**src/rtl/bus_sequencer.sv**
```systemverilog
// bus_sequencer: multi-cycle control sequencer for the shared 32-bit datapath bus.
// Steps fetch (T0-T2) and execute (T3-T7) for the instruction held in ir. Each
// T-state drives at most one bus source plus the matching load strobes, and
// stalls in memory states until mem_ready (or a timeout sends it to FAULT).
// Ports:
//   clock, reset_n           rising-edge clock, asynchronous active-low reset
//   run                      start/continue; sampled only at instruction boundaries
//   ir[31:0]                 opcode [31:27], ra [26:23], rb [22:19], rc [18:15]
//   mem_ready                memory completed the current read/write
//   src_en[23:0]             one-hot bus sources R0..R15, MDR, HI, LO, Zhigh, Zlow, PC, InPort, C
//   reg_in[15:0]             register-file load enables
//   pc_in .. inc_pc          load/increment strobes
//   mem_read, mem_write      memory requests
//   alu_op[4:0]              ALU opcode during the ALU T-state, else 0
//   busy, halted, fault      status
module bus_sequencer #(
  parameter int MEM_WAIT_MAX = 15,
  parameter int LINK_REG     = 15
) (
  input  logic        clock,
  input  logic        reset_n,
  input  logic        run,
  input  logic [31:0] ir,
  input  logic        mem_ready,
  output logic [23:0] src_en,
  output logic [15:0] reg_in,
  output logic        pc_in,
  output logic        ir_in,
  output logic        mar_in,
  output logic        mdr_in,
  output logic        y_in,
  output logic        z_in,
  output logic        hi_in,
  output logic        lo_in,
  output logic        inc_pc,
  output logic        mem_read,
  output logic        mem_write,
  output logic [4:0]  alu_op,
  output logic        busy,
  output logic        halted,
  output logic        fault
);

  // T-states are numbered consecutively so "advance" is state + 1.
  localparam logic [3:0] ST_IDLE  = 4'd0;
  localparam logic [3:0] ST_T0    = 4'd1;
  localparam logic [3:0] ST_T1    = 4'd2;
  localparam logic [3:0] ST_T2    = 4'd3;
  localparam logic [3:0] ST_T3    = 4'd4;
  localparam logic [3:0] ST_T4    = 4'd5;
  localparam logic [3:0] ST_T5    = 4'd6;
  localparam logic [3:0] ST_T6    = 4'd7;
  localparam logic [3:0] ST_T7    = 4'd8;
  localparam logic [3:0] ST_HALT  = 4'd9;
  localparam logic [3:0] ST_FAULT = 4'd10;

  localparam logic [4:0] OP_LD   = 5'b00000;
  localparam logic [4:0] OP_ST   = 5'b00010;
  localparam logic [4:0] OP_ADD  = 5'b00011;
  localparam logic [4:0] OP_SUB  = 5'b00100;
  localparam logic [4:0] OP_AND  = 5'b00101;
  localparam logic [4:0] OP_OR   = 5'b00110;
  localparam logic [4:0] OP_ADDI = 5'b01100;
  localparam logic [4:0] OP_MUL  = 5'b01111;
  localparam logic [4:0] OP_DIV  = 5'b10000;
  localparam logic [4:0] OP_JR   = 5'b10100;
  localparam logic [4:0] OP_JAL  = 5'b10101;
  localparam logic [4:0] OP_MFHI = 5'b10111;
  localparam logic [4:0] OP_MFLO = 5'b11000;
  localparam logic [4:0] OP_NOP  = 5'b11010;
  localparam logic [4:0] OP_HALT = 5'b11011;

  localparam int SRC_MDR = 16;
  localparam int SRC_HI  = 17;
  localparam int SRC_LO  = 18;
  localparam int SRC_ZHI = 19;
  localparam int SRC_ZLO = 20;
  localparam int SRC_PC  = 21;
  localparam int SRC_C   = 23;

  typedef struct packed {
    logic [23:0] src_en;
    logic [15:0] reg_in;
    logic        pc_in;
    logic        ir_in;
    logic        mar_in;
    logic        mdr_in;
    logic        y_in;
    logic        z_in;
    logic        hi_in;
    logic        lo_in;
    logic        inc_pc;
    logic        mem_read;
    logic        mem_write;
    logic [4:0]  alu_op;
    logic        busy;
    logic        halted;
    logic        fault;
  } ctrl_t;

  // Final execute T-state of each opcode; single-state ops end in T3.
  function automatic logic [3:0] last_state(input logic [4:0] op);
    case (op)
      OP_ADD, OP_SUB, OP_AND, OP_OR, OP_ADDI: last_state = ST_T5;
      OP_LD, OP_ST:                           last_state = ST_T7;
      OP_MUL, OP_DIV:                         last_state = ST_T6;
      OP_JAL:                                 last_state = ST_T4;
      default:                                last_state = ST_T3;
    endcase
  endfunction

  // Opcodes that enter the execute phase (halt and illegal codes do not).
  function automatic logic is_exec_op(input logic [4:0] op);
    case (op)
      OP_LD, OP_ST, OP_ADD, OP_SUB, OP_AND, OP_OR, OP_ADDI, OP_MUL, OP_DIV,
      OP_JR, OP_JAL, OP_MFHI, OP_MFLO, OP_NOP: is_exec_op = 1'b1;
      default:                                 is_exec_op = 1'b0;
    endcase
  endfunction

  logic [4:0] op_s;
  logic [3:0] ra_s, rb_s, rc_s;
  logic       mem_wait_s;
  logic       unused_s;
  logic [3:0] state_r, next_state_s;
  logic [7:0] wait_cnt_r, next_cnt_s;
  ctrl_t      ctrl_r, ctrl_s;

  assign op_s     = ir[31:27];
  assign ra_s     = ir[26:23];
  assign rb_s     = ir[22:19];
  assign rc_s     = ir[18:15];
  assign unused_s = ^ir[14:0];

  // States that hold on a memory handshake.
  assign mem_wait_s = (state_r == ST_T1) ||
                      ((state_r == ST_T6) && (op_s == OP_LD)) ||
                      ((state_r == ST_T7) && (op_s == OP_ST));

  // Next-state and wait-counter logic; the counter only survives a waiting cycle.
  always_comb begin
    next_state_s = state_r;
    next_cnt_s   = 8'd0;
    if (mem_wait_s && !mem_ready) begin
      if (wait_cnt_r == 8'(MEM_WAIT_MAX - 1)) begin
        next_state_s = ST_FAULT;
      end else begin
        next_cnt_s = wait_cnt_r + 8'd1;
      end
    end else begin
      case (state_r)
        ST_IDLE: begin
          if (run) next_state_s = ST_T0;
          else     next_state_s = ST_IDLE;
        end
        ST_T0, ST_T1: next_state_s = state_r + 4'd1;
        ST_T2: begin
          if (is_exec_op(op_s))     next_state_s = ST_T3;
          else if (op_s == OP_HALT) next_state_s = ST_HALT;
          else                      next_state_s = ST_FAULT;
        end
        ST_T3, ST_T4, ST_T5, ST_T6, ST_T7: begin
          if (state_r == last_state(op_s)) next_state_s = run ? ST_T0 : ST_IDLE;
          else                             next_state_s = state_r + 4'd1;
        end
        ST_HALT:  next_state_s = ST_HALT;
        ST_FAULT: next_state_s = ST_FAULT;
        default:  next_state_s = ST_FAULT;
      endcase
    end
  end

  // Moore decode of the strobes for the state being entered.
  always_comb begin
    ctrl_s = '0;
    case (next_state_s)
      ST_T0: begin
        ctrl_s.src_en[SRC_PC] = 1'b1;
        ctrl_s.mar_in = 1'b1;
        ctrl_s.inc_pc = 1'b1;
        ctrl_s.z_in   = 1'b1;
      end
      ST_T1: begin
        ctrl_s.src_en[SRC_ZLO] = 1'b1;
        ctrl_s.pc_in    = 1'b1;
        ctrl_s.mem_read = 1'b1;
        ctrl_s.mdr_in   = 1'b1;
      end
      ST_T2: begin
        ctrl_s.src_en[SRC_MDR] = 1'b1;
        ctrl_s.ir_in = 1'b1;
      end
      ST_T3: begin
        case (op_s)
          OP_ADD, OP_SUB, OP_AND, OP_OR, OP_ADDI, OP_LD, OP_ST: begin
            ctrl_s.src_en[rb_s] = 1'b1;
            ctrl_s.y_in = 1'b1;
          end
          OP_MUL, OP_DIV: begin
            ctrl_s.src_en[ra_s] = 1'b1;
            ctrl_s.y_in = 1'b1;
          end
          OP_MFHI: begin
            ctrl_s.src_en[SRC_HI] = 1'b1;
            ctrl_s.reg_in[ra_s]   = 1'b1;
          end
          OP_MFLO: begin
            ctrl_s.src_en[SRC_LO] = 1'b1;
            ctrl_s.reg_in[ra_s]   = 1'b1;
          end
          OP_JR: begin
            ctrl_s.src_en[ra_s] = 1'b1;
            ctrl_s.pc_in = 1'b1;
          end
          OP_JAL: begin
            ctrl_s.src_en[SRC_PC]   = 1'b1;
            ctrl_s.reg_in[LINK_REG] = 1'b1;
          end
          default: ctrl_s.src_en = 24'd0;
        endcase
      end
      ST_T4: begin
        case (op_s)
          OP_ADD, OP_SUB, OP_AND, OP_OR: begin
            ctrl_s.src_en[rc_s] = 1'b1;
            ctrl_s.alu_op = op_s;
            ctrl_s.z_in   = 1'b1;
          end
          OP_ADDI: begin
            ctrl_s.src_en[SRC_C] = 1'b1;
            ctrl_s.alu_op = op_s;
            ctrl_s.z_in   = 1'b1;
          end
          // Effective address = rb + constant, always computed with add.
          OP_LD, OP_ST: begin
            ctrl_s.src_en[SRC_C] = 1'b1;
            ctrl_s.alu_op = OP_ADD;
            ctrl_s.z_in   = 1'b1;
          end
          OP_MUL, OP_DIV: begin
            ctrl_s.src_en[rb_s] = 1'b1;
            ctrl_s.alu_op = op_s;
            ctrl_s.z_in   = 1'b1;
          end
          OP_JAL: begin
            ctrl_s.src_en[ra_s] = 1'b1;
            ctrl_s.pc_in = 1'b1;
          end
          default: ctrl_s.src_en = 24'd0;
        endcase
      end
      ST_T5: begin
        case (op_s)
          OP_ADD, OP_SUB, OP_AND, OP_OR, OP_ADDI: begin
            ctrl_s.src_en[SRC_ZLO] = 1'b1;
            ctrl_s.reg_in[ra_s]    = 1'b1;
          end
          OP_LD, OP_ST: begin
            ctrl_s.src_en[SRC_ZLO] = 1'b1;
            ctrl_s.mar_in = 1'b1;
          end
          OP_MUL, OP_DIV: begin
            ctrl_s.src_en[SRC_ZLO] = 1'b1;
            ctrl_s.lo_in = 1'b1;
          end
          default: ctrl_s.src_en = 24'd0;
        endcase
      end
      ST_T6: begin
        case (op_s)
          OP_LD: begin
            ctrl_s.mem_read = 1'b1;
            ctrl_s.mdr_in   = 1'b1;
          end
          OP_ST: begin
            ctrl_s.src_en[ra_s] = 1'b1;
            ctrl_s.mdr_in = 1'b1;
          end
          OP_MUL, OP_DIV: begin
            ctrl_s.src_en[SRC_ZHI] = 1'b1;
            ctrl_s.hi_in = 1'b1;
          end
          default: ctrl_s.src_en = 24'd0;
        endcase
      end
      ST_T7: begin
        case (op_s)
          OP_LD: begin
            ctrl_s.src_en[SRC_MDR] = 1'b1;
            ctrl_s.reg_in[ra_s]    = 1'b1;
          end
          OP_ST:   ctrl_s.mem_write = 1'b1;
          default: ctrl_s.src_en = 24'd0;
        endcase
      end
      ST_HALT:  ctrl_s.halted = 1'b1;
      ST_FAULT: ctrl_s.fault  = 1'b1;
      default:  ctrl_s.src_en = 24'd0;
    endcase
    if ((next_state_s == ST_IDLE) || (next_state_s == ST_HALT) || (next_state_s == ST_FAULT)) begin
      ctrl_s.busy = 1'b0;
    end else begin
      ctrl_s.busy = 1'b1;
    end
  end

  // State, wait counter and registered strobes; reset clears everything at once.
  always_ff @(posedge clock or negedge reset_n) begin
    if (!reset_n) begin
      state_r    <= ST_IDLE;
      wait_cnt_r <= 8'd0;
      ctrl_r     <= '0;
    end else begin
      state_r    <= next_state_s;
      wait_cnt_r <= next_cnt_s;
      ctrl_r     <= ctrl_s;
    end
  end

  assign src_en    = ctrl_r.src_en;
  assign reg_in    = ctrl_r.reg_in;
  assign pc_in     = ctrl_r.pc_in;
  assign ir_in     = ctrl_r.ir_in;
  assign mar_in    = ctrl_r.mar_in;
  assign mdr_in    = ctrl_r.mdr_in;
  assign y_in      = ctrl_r.y_in;
  assign z_in      = ctrl_r.z_in;
  assign hi_in     = ctrl_r.hi_in;
  assign lo_in     = ctrl_r.lo_in;
  assign inc_pc    = ctrl_r.inc_pc;
  assign mem_read  = ctrl_r.mem_read;
  assign mem_write = ctrl_r.mem_write;
  assign alu_op    = ctrl_r.alu_op;
  assign busy      = ctrl_r.busy;
  assign halted    = ctrl_r.halted;
  assign fault     = ctrl_r.fault;

endmodule

```
**config.mk**
```make
export PLATFORM = asap7
export DESIGN_NAME = bus_sequencer
export DESIGN_NICKNAME = d
export VERILOG_FILES = /design/src/rtl/bus_sequencer.sv
export SDC_FILE = /design/constraint.sdc
export NUM_CORES = 1
export LEC_CHECK = 0
export BUFFER_PORTS_ARGS = -buffer_cell BUFx2_ASAP7_75t_R
export CAP_MARGIN = 15
export CORE_MARGIN = 1.2
export CORE_UTILIZATION = 31
export CORNER = TC
export DETAILED_ROUTE_END_ITERATION = 6
export PLACE_DENSITY = 0.55
export SLEW_MARGIN = 20
export SYNTH_ARGS = -nofsm -noshare
export SYNTH_HDL_FRONTEND = slang
export SYNTH_SLANG_ARGS = --single-unit
```
**constraint.sdc**
```tcl
# times in ps, capacitances in fF
create_clock -name clock -period 428 [get_ports clock]
set_input_delay 107 -clock clock [delete_from_list [all_inputs] [get_ports clock]]
set_output_delay 107 -clock clock [all_outputs]
set_load 2 [all_outputs]
```
==> out/results.tsv, run 1 <==
stage	metric	value	unit
clock_network	CTS Buf Count	9	
worst_hold_path	worst hold path class	in -> async	
cells_and_area	n_diodes	0	
sta	hold slack	49.8	ps
clock_network	Worst-Skew Late Latency	64	ps
floorplan	IO Count	95	
routing	Vias	5325	
sta	Setup Viol. Count Final	0	
synthesis	Post-Syn Area	63.6	sq um
routing	wire per inst	2.05	microns
sta	Final Slew Violations	0	
routing	Post-route DRC	0	
global_routing	first-pass GRT wire length	2470	microns
setup_path	worst path arrival time	462	ps
synthesis	Syn Area/Cell	0.134	sq um
cells_and_area	Area Overhead vs Synth	25.9	%
setup_path	reg2reg end	src_en[4]	
cells_and_area	final net count	692	
global_routing	pin count of the biggest net entering global routing	51	
placed_design	Post-DP Area	78.4	sq um
clock_network	Max clock buf depth	2	
setup_path	CP endpoint kind	flop	
synthesis	Top FF cell, synth	DFFASRHQNx1	
cells_and_area	layout cell share with drive strength beyond 1	38.4	%
synthesis	Synth top area share	41.1	%
placed_design	placed cells	749	
synthesis	ys async rst share	100	%
power	pwr/cell area	7910	nW/um^2
floorplan	Initial Util	31.8	%
setup_path	crit-path max FO	16	
placed_design	Final Wtd Congestion	0.596	
setup_path	reg2reg start	state_r[1]	
routing	vias per cell	6.96	
routing	Antenna Violating Nets Remaining	0	
setup_path	R2R setup slack	11	ps
placed_design	Port-buffer cells	78	
cells_and_area	fin area	80.1	sq um
setup_path	WS Path Type	reg -> reg	
synthesis	cell taking the most area after synthesis	DFFASRHQNx1	
clock_network	CTS tree	done	
global_routing	grt M3 use	13.0	%
routing	final wirelength	1570	microns
sta	Max Fclk	2400	MHz
global_routing	vias in the first global route	4853	
clock_network	post-cts resize count	0	
clock_network	clock slew at reported path FFs	24	ps
global_routing	Top Usage Layer GRT	M2	
clock_network	Clock Sinks	69	
clock_network	Post-CTS Hold Buffers	0	
sta	skew final	4.90	ps
global_routing	total global routing track utilization	6.82	%
floorplan	width of the die	16.7	microns
floorplan	Die Ht	16.7	microns
placed_design	HPWL Detailed	1220	microns
global_routing	global route overflow	0	
global_routing	routing usage on M4	1.88	%
sta	RSZ-0062 raised after global routing	no	
floorplan	Core Region	200	sq um
synthesis	post-synth cell types	43	
floorplan	die area	280	sq um
sta	number of hold violations in the final report	0	
cells_and_area	Non-Filler Instances	765	
power	Total Power	0.633	mW
routing	DR pass1 iterations	4	
setup_path	Startpoint Class	flop	
synthesis	flops & latches, synth	69	
setup_path	CP Data Required Time	474	ps
clock_network	Post-CTS Setup Bufs	0	
setup_path	R2R depth	9	
power	leak pwr	62.8	nW
synthesis	Seq/Total Area, Yosys	41.1	%
flow_run	max-cap violations	0	
global_routing	M2 usage	16.4	%
synthesis	Syn. warnings	1	
clock_network	H-Tree Depth	3	
sta	min cycle time layout	417	ps
sta	Tcrit/Tclk final	97.4	%
sta	Worst slew margin	64.6	%
clock_network	Root Buffer	BUFx4	
outcome	outcome	finished clean	
power	peak supply drop	4010	uV
synthesis	Post-Synthesis Cells	474	
sta	final setup TNS	0	ps
floorplan	FP Rows	52	
routing	DR iter-0 viols	178	
sta	Slew @ Worst Pin	113	ps
synthesis	top post-synthesis cells by area	DFFASRHQNx1 (41%), AO32x1 (6.8%), AND3x1 (6.3%), INVx1 (5.6%), AND2x2 (3.9%)	
-- sequential cells by signal, summed over array words and instances, names as in the netlist, 4 cells and up --
name,count
wait_cnt_r,8
src_en,22
reg_in,16
state_r,4
alu_op,5
-- Yosys cell counts (2+ instances only) --
cell	number
NAND2x1	12
DFFASRHQNx1	69
AO222x2	10
BUFx6f	3
OA211x2	16
OA21x2	14
BUFx3	6
AO21x2	7
AO221x1	6
OR3x1	7
INVx2	2
AND2x2	28
OR2x2	6
AO31x2	4
BUFx2	20
XOR2x2	3
AOI21x1	7
XNOR2x2	2
AO32x1	37
NAND2x2	2
AOI221x1	2
INVx5	2
AO22x1	2
OR5x1	4
AND3x1	46
OR4x1	8
NOR2x1	13
AND5x1	3
AO21x1	28
INVx1	82
AND4x1	11
-- worst max path at each step --
stage	endpoint	start	depth (start not counted)	slack (ps)
floorplan	src_en[11]	ir[28]	10	-10
finish	src_en[4]	state_r[1]	9	11
detailed placement	src_en[15]	ir[28]	9	-34
CTS	src_en[4]	state_r[1]	9	18
global route	src_en[4]	state_r[1]	9	4
global placement	src_en[4]	ir[28]	9	-31
-- cell usage in the layout, fill, tap and decap left out, types with 4 or more instances in the layout --
master / n
NOR2x1: 12
OR2x2: 6
AO21x1: 28
BUFx6f: 5
AND4x1: 11
AOI21x1: 7
AO222x2: 10
BUFx3: 50
INVx3: 4
AO31x2: 4
INVx1: 81
OR3x1: 7
BUFx2: 78
AO21x2: 7
AO221x1: 6
OA211x2: 16
BUFx4: 9
AO32x1: 37
DFFASRHQNx1: 69
NAND2x1: 11
TIEHIx1: 69
OA21x2: 14
OR4x1: 8
AND3x1: 46
OR5x1: 4
AND2x2: 26
-- per-stage QoR --
step	worst slack, ps	utilization, %
floorplan	-10.3	-
global placement	-31.2	39.2
detailed placement	-33.6	39.2
CTS	17.9	40.0
global route	4.21	40.0
finish	11.3	40.0
-- worst max-delay path, stage by stage, from the launching register on --
cell,delay [ps]
DFFASRHQNx1,89
NAND2x1,29
OR4x1,45
AO21x2,31
OR4x1,44
OA21x2,23
OA21x2,21
INVx3,12
AND5x2,62
AO222x2,38
-- logic make-up (layout without fill, tap and decap cells) --
group	after synthesis	count (layout)	share of synthesized area [%]
simple gates	143	143	21.1
compound gates	138	138	26.0
buf+inv	116	235	10.1
flops	69	69	41.1
xor+xnor	5	5	1.26
other cells	2	70	0.138
fa+ha+maj	1	1	0.206
-- power by group --
part / leakage, nW / switching [mW] / internal (mW)
clock: 2.01 / 0.0730 / 0.0586
sequential: 9.95 / 0.0147 / 0.148
combinational: 50.9 / 0.189 / 0.150
total: 62.8 / 0.277 / 0.356
-- layer usage --
metal	wire, microns	vias up
M7	0	-
M6	0	0
M5	60	0
M4	136	61
M3	731	355
M2	643	2903
M1	-	2006
-- final cells by class --
type	instances	area, sq um
Clock buffer	11	1.27
Clock inverter	5	0.408
Fill cell	1097	120
Inverter	86	3.94
Multi-Input combinational cell	287	31.4
Sequential cell	69	26.2
Tap cell	104	3.03
Tie cell	70	3.06
Timing Repair Buffer	133	10.8
Power figures use the tool's default switching activity.
==> inputs of run 2 (changes only) <==
--- a/config.mk
+++ b/config.mk
@@ -5,9 +5,9 @@
 export SDC_FILE = /design/constraint.sdc
 export NUM_CORES = 1
 export LEC_CHECK = 0
+export ABC_AREA = 1
 export BUFFER_PORTS_ARGS = -buffer_cell BUFx2_ASAP7_75t_R
 export CAP_MARGIN = 15
-export CORE_MARGIN = 1.2
 export CORE_UTILIZATION = 31
 export CORNER = TC
 export DETAILED_ROUTE_END_ITERATION = 6
==> out/results.tsv, run 2 <==
stage	metric	value	unit
power	Net Sw Frac	35.6	%
placed_design	Port-buffer cells	78	
flow_run	max-cap violations	0	
synthesis	Top FF cell, synth	DFFASRHQNx1	
setup_path	Startpoint Class	input pin	
synthesis	flops & latches, synth	69	
sta	skew final	4.34	ps
synthesis	Seq/Total Area, Yosys	36.0	%
synthesis	post-synth cell types	39	
sta	number of hold violations in the final report	0	
power	sw power	0.109	mW
cells_and_area	max FFs per register	22	
power	Clk pwr share	49.5	%
cells_and_area	Non-Filler Instances	911	
power	Comb power frac	16.4	%
sta	Max Fclk	2410	MHz
clock_network	Max clock buf depth	2	
power	pwr/cell area	3360	nW/um^2
cells_and_area	most frequent cells in the layout	INVx1 (120), NOR2x1 (79), BUFx2 (78), DFFASRHQNx1 (69), TIEHIx1 (69)	
global_routing	grt M3 use	12.5	%
clock_network	Root Buffer	BUFx4	
setup_path	CP Data Required Time	474	ps
global_routing	vias in the first global route	5054	
setup_path	worst path arrival time	460	ps
floorplan	Initial Util	31.5	%
power	Sequential Power Share	34.1	%
routing	wire per inst	1.83	microns
floorplan	Die Ht	17.3	microns
floorplan	die area	300	sq um
global_routing	Top Usage Layer GRT	M2	
sta	RSZ-0062 raised after global routing	no	
synthesis	most common cell in the netlist	INVx1	
synthesis	Post-Synthesis Cells	593	
power	P_int	0.197	mW
placed_design	HPWL Detailed	1300	microns
routing	final wirelength	1670	microns
setup_path	cell at the slowest stage of the critical path	XOR2x2	
power	leak pwr	76.6	nW
routing	DR iter-0 viols	93	
sta	Slew @ Worst Pin	158	ps
floorplan	width of the die	17.3	microns
global_routing	global route overflow	0	
clock_network	post-cts resize count	0	
setup_path	crit-path leading delay family	simple AND/OR/NAND/NOR gates	
routing	M3 wire len	753	microns
clock_network	H-Tree Depth	3	
clock_network	Worst-Skew Late Latency	64	ps
worst_hold_path	worst hold path class	in -> async	
synthesis	Post-Syn Area	72.6	sq um
clock_network	CTS tree	done	
synthesis	Syn Area/Cell	0.122	sq um
setup_path	Buf/Inv on CP	3	
setup_path	WS Path Type	in -> reg	
sta	Setup Viol. Count Final	0	
global_routing	first-pass GRT wire length	2600	microns
global_routing	routing usage on M4	1.98	%
setup_path	crit-path max FO	6	
routing	M4 wire length	120	microns
clock_network	Clock Sinks	69	
cells_and_area	Area Overhead vs Synth	25.3	%
outcome	outcome	finished clean	
setup_path	CP max stage delay	34	ps
synthesis	cell taking the most area after synthesis	DFFASRHQNx1	
cells_and_area	layout cell share with drive strength beyond 1	30.4	%
global_routing	pin count of the biggest net entering global routing	70	
sta	min cycle time layout	415	ps
routing	Post-route DRC	0	
routing	Antenna Violating Nets Remaining	0	
synthesis	synth cell count leaders	INVx1 (121), NOR2x1 (79), DFFASRHQNx1 (69)	
sta	hold slack	58.4	ps
clock_network	Post-CTS Hold Buffers	0	
synthesis	top post-synthesis cells by area	DFFASRHQNx1 (36%), NOR2x1 (9.5%), INVx1 (7.3%), NAND2x1 (6.7%), AOI21x1 (5.3%)	
routing	Vias	5521	
cells_and_area	n_diodes	0	
synthesis	ys async rst share	100	%
setup_path	Cell Chain, Critical Path	BUFx2, NAND2x2, NOR2x1, NAND2x1, NAND2x1, NOR2x1, XOR2x2, NAND2x2, AND3x1, INVx1, AOI21x1, NAND2x2, NOR2x2, BUFx6f, AOI22x1, NAND2x1	
floorplan	IO Count	95	
cells_and_area	final net count	830	
power	peak supply drop	1040	uV
synthesis	Syn. warnings	1	
setup_path	CP endpoint kind	flop	
sta	Worst slew margin	50.6	%
placed_design	placed cells	891	
clock_network	clock slew at reported path FFs	24	ps
power	Total Power	0.306	mW
placed_design	Final Wtd Congestion	0.561	
global_routing	M2 usage	17.1	%
sta	Final Slew Violations	0	
routing	wl on M2	741	microns
floorplan	Core Region	230	sq um
cells_and_area	commonest non-fill, non-tap cell in the layout	INVx1	
floorplan	FP Rows	56	
routing	vias per cell	6.06	
sta	Tcrit/Tclk final	96.9	%
global_routing	total global routing track utilization	6.88	%
synthesis	Synth top area share	36.0	%
clock_network	CTS Buf Count	9	
routing	DR pass1 iterations	4	
## run 2: cell types whose count changed after synthesis, sizes merged, moves of 8 or more
cell / change
AO222: -10
OA211: -16
AOI21: +26
INV: +43
AO21: -16
AND4: -10
AOI22: +8
NOR2: +73
OAI21: +26
AO32: -34
NAND2: +46
AND3: -19
AND2: +11
## run 2: area by class of cell
class,count,area (sq um)
Fill cell,1291,139
Timing Repair Buffer,145,12.1
Tap cell,112,3.27
Sequential cell,69,26.2
Clock buffer,13,1.68
Inverter,129,5.93
Tie cell,70,3.06
Multi-Input combinational cell,370,38.6
Clock inverter,3,0.292
## run 2: routing by layer
metal / vias to the layer above / part of all wire, %
M4: 53 / 7.2
M7: - / 0
M3: 242 / 45
M5: 0 / 3.2
M1: 2203 / -
M6: 0 / 0
M2: 3023 / 44
## run 2: kinds of logic (layout without fill, tap and decap cells)
kind of cell | count (synthesis) | count (layout) | synth area share [%]
and+or+nand+nor | 246 | 246 | 32.4
xor gates and xnor gates | 2 | 2 | 0.442
other | 2 | 70 | 0.120
DFF | 69 | 69 | 36.0
AOI/OAI and AO/OA | 122 | 122 | 20.0
buffers and inverters | 152 | 290 | 11.1
## run 2: power groups by stage
| stage | clock network (mW) | registers, mW | logic (mW) |
|---|---|---|---|
| after floorplan | 0 | 0.108 | 0.0346 |
| after global placement | 0 | 0.108 | 0.0500 |
| after detailed placement | 0 | 0.108 | 0.0500 |
| after CTS | 0.154 | 0.104 | 0.0501 |
| after global routing | 0.161 | 0.104 | 0.0532 |
| final | 0.151 | 0.104 | 0.0501 |
## run 2: worst paths after layout
check	startpoint	to	slack [ps]	cells after the start
setup reg to reg	state_r[3]	src_en[2]	21	15
min in group clock	wait_cnt_r[3]	wait_cnt_r[3]	72	2
hold / removal	reset_n	reg_in[5]	58	2
max in group asynchronous	reset_n	alu_op[1]	315	2
setup / recovery	ir[30]	src_en[9]	13	16
hold reg to reg	wait_cnt_r[3]	wait_cnt_r[3]	72	2
## run 2: repair_timing
item	CTS	global route
setup buffers	2	2
gates cloned	0	0
endpoints found under the setup margin	7	4
hold endpoints to repair	0	0
pin swaps	1	2
## run 2: per-stage QoR
stage	area [sq um]	setup WS, ps	TNS, ps	util, %
floorplan	76.2	-43.1	-1247	-
global placement	88.6	-65.5	-2518	38.5
detailed placement	88.6	-68.6	-2577	38.5
CTS	90.8	13.0	0	39.4
global route	91.0	4.82	0	39.5
finish	91.0	13.4	0	39.5
==> inputs of run 3 (changes only) <==
--- a/config.mk
+++ b/config.mk
@@ -8,6 +8,7 @@
 export ABC_AREA = 1
 export BUFFER_PORTS_ARGS = -buffer_cell BUFx2_ASAP7_75t_R
 export CAP_MARGIN = 15
+export CORE_MARGIN = 2
 export CORE_UTILIZATION = 31
 export CORNER = TC
 export DETAILED_ROUTE_END_ITERATION = 6
==> out/results.tsv, run 3 (synthesized netlist as in run 2, its figures left out) <==
stage	metric	value	unit
setup_path	CP endpoint kind	flop	
routing	wire per inst	1.91	microns
placed_design	Final Wtd Congestion	0.578	
global_routing	vias in the first global route	4938	
cells_and_area	register area	26.2	sq um
cells_and_area	layout cell share with drive strength beyond 1	30.3	%
power	leak pwr	75.8	nW
placed_design	dpl ws	-64.4	ps
sta	number of hold violations in the final report	0	
clock_network	clock slew at reported path FFs	24	ps
power	peak supply drop	1130	uV
global_routing	pin count of the biggest net entering global routing	51	
cells_and_area	footprint of the multi-input gates	38.6	sq um
floorplan	Die Ht	19.3	microns
sta	RSZ-0062 raised after global routing	no	
routing	Antenna Violating Nets Remaining	0	
clock_network	Worst-Skew Late Latency	65	ps
sta	Setup Viol. Count Final	0	
power	pwr/cell area	3150	nW/um^2
floorplan	die area	373	sq um
floorplan	Initial Util	31.5	%
clock_network	Clock Sinks	69	
sta	Worst slew margin	69.9	%
floorplan	IO Count	95	
routing	vias per cell	6.04	
clock_network	Root Buffer	BUFx4	
routing	Post-route DRC	0	
clock_network	Max clock buf depth	2	
outcome	outcome	finished clean	
sta	min cycle time layout	413	ps
cells_and_area	fin area	90.7	sq um
floorplan	FP Rows	56	
routing	Vias	5493	
placed_design	HPWL Detailed	1400	microns
cells_and_area	final net count	830	
cells_and_area	most frequent cells in the layout	INVx1 (120), NOR2x1 (79), BUFx2 (79), DFFASRHQNx1 (69), TIEHIx1 (69)	
sta	Final Slew Violations	0	
cells_and_area	n_diodes	0	
placed_design	Port-buffer cells	78	
sta	Tcrit/Tclk final	96.4	%
floorplan	Core Region	230	sq um
setup_path	Startpoint Class	input pin	
cells_and_area	Filler Cell Count	1256	
setup_path	CP Data Required Time	484	ps
setup_path	WS Path Type	in -> reg	
cells_and_area	Area Overhead vs Synth	24.9	%
setup_path	crit-path max FO	16	
global_routing	global route overflow	0	
routing	DR iter-0 viols	136	
routing	final wirelength	1740	microns
placed_design	Post-DP Area	88.9	sq um
sta	skew final	4.64	ps
global_routing	first-pass GRT wire length	2660	microns
clock_network	Post-CTS Hold Buffers	0	
clock_network	Post-CTS Setup Bufs	0	
clock_network	CTS Buf Count	9	
worst_hold_path	worst hold path class	in -> async	
sta	setup slack after layout	15.4	ps
cells_and_area	commonest non-fill, non-tap cell in the layout	INVx1	
setup_path	worst path arrival time	469	ps
global_routing	total global routing track utilization	5.68	%
sta	Max Fclk	2420	MHz
cells_and_area	max FFs per register	22	
clock_network	H-Tree Depth	3	
clock_network	post-cts resize count	0	
routing	DR pass1 iterations	4	
sta	Slew @ Worst Pin	96.2	ps
flow_run	max-cap violations	0	
clock_network	CTS tree	done	
floorplan	width of the die	19.3	microns
-- run 3: changes by cell type in the layout (fill, tap and decap cells not counted) --
cell / before / now
BUFx10: 2 / 1
BUFx2: 78 / 79
BUFx3: 58 / 57
BUFx6f: 9 / 10
BUFx8: 2 / 1
INVx3: 2 / 3
INVx4: 3 / 4
INVx5: 1 / 0
INVx6: 2 / 1
-- run 3: report_power, final --
group | total (mW) | internal (mW) | switching [mW]
clock network | 0.130 | 0.0605 | 0.0700
registers | 0.104 | 0.104 | 0
logic | 0.0510 | 0.0167 | 0.0342
-- run 3: final cells by class --
class                      count  area share (%)
multi-input combinational    370            42.5
sequential                    69            28.8
timing repair buffer         145            13.4
inverter                     129            6.54
tap                          112            3.60
tie                           70            3.37
clock buffer                  12            1.51
clock inverter                 3           0.257
-- run 3: worst paths after layout --
kind                               start            end  slack [ps]  cells after the start
min reg2reg                wait_cnt_r[3]  wait_cnt_r[3]          72                      2
max reg2reg                   state_r[1]      alu_op[2]          22                     13
max in group asynchronous        reset_n          pc_in         281                      2
min in group clock         wait_cnt_r[3]  wait_cnt_r[3]          72                      2
max                               ir[27]      reg_in[4]          15                     16
min                              reset_n      reg_in[6]          52                      1
-- run 3: worst max-delay path, cell delays in order --
cell     delay (ps)
BUFx2            30
NAND2x2          23
INVx3            14
NAND2x1          11
AOI21x1          17
NOR2x1           16
XOR2x2           40
NAND2x2          17
AND2x2           26
OAI21x1          13
AOI21x1          27
NAND3x1          36
NOR2x1           25
NOR2x2           13
BUFx6f           26
AOI21x1          14
-- run 3: routing by layer --
metal / wire length [microns] / up-vias / share of wire [%] / global-route usage [%]
M5: 65 / 0 / 3.7 / 1.68
M4: 171 / 50 / 9.8 / 2.31
M3: 766 / 273 / 44 / 10.4
M1: - / 2202 / - / -
M7: 0 / - / 0 / 0
M6: 0 / 0 / 0 / 0
M2: 738 / 2968 / 42 / 13.5
-- run 3: per-stage QoR --
step                      instances  utilization (%)  total power, mW  hold WS [ps]  TNS, ps
final                           910             39.4            0.286          52.0        0
after detailed placement        893             38.6            0.159          72.9    -2438
after CTS                       908             39.3            0.288          52.5        0
after global placement          893             38.6            0.159          72.7    -2360
after global routing            910             39.4            0.297          49.9        0
after floorplan                 661                -            0.142          70.7    -1247
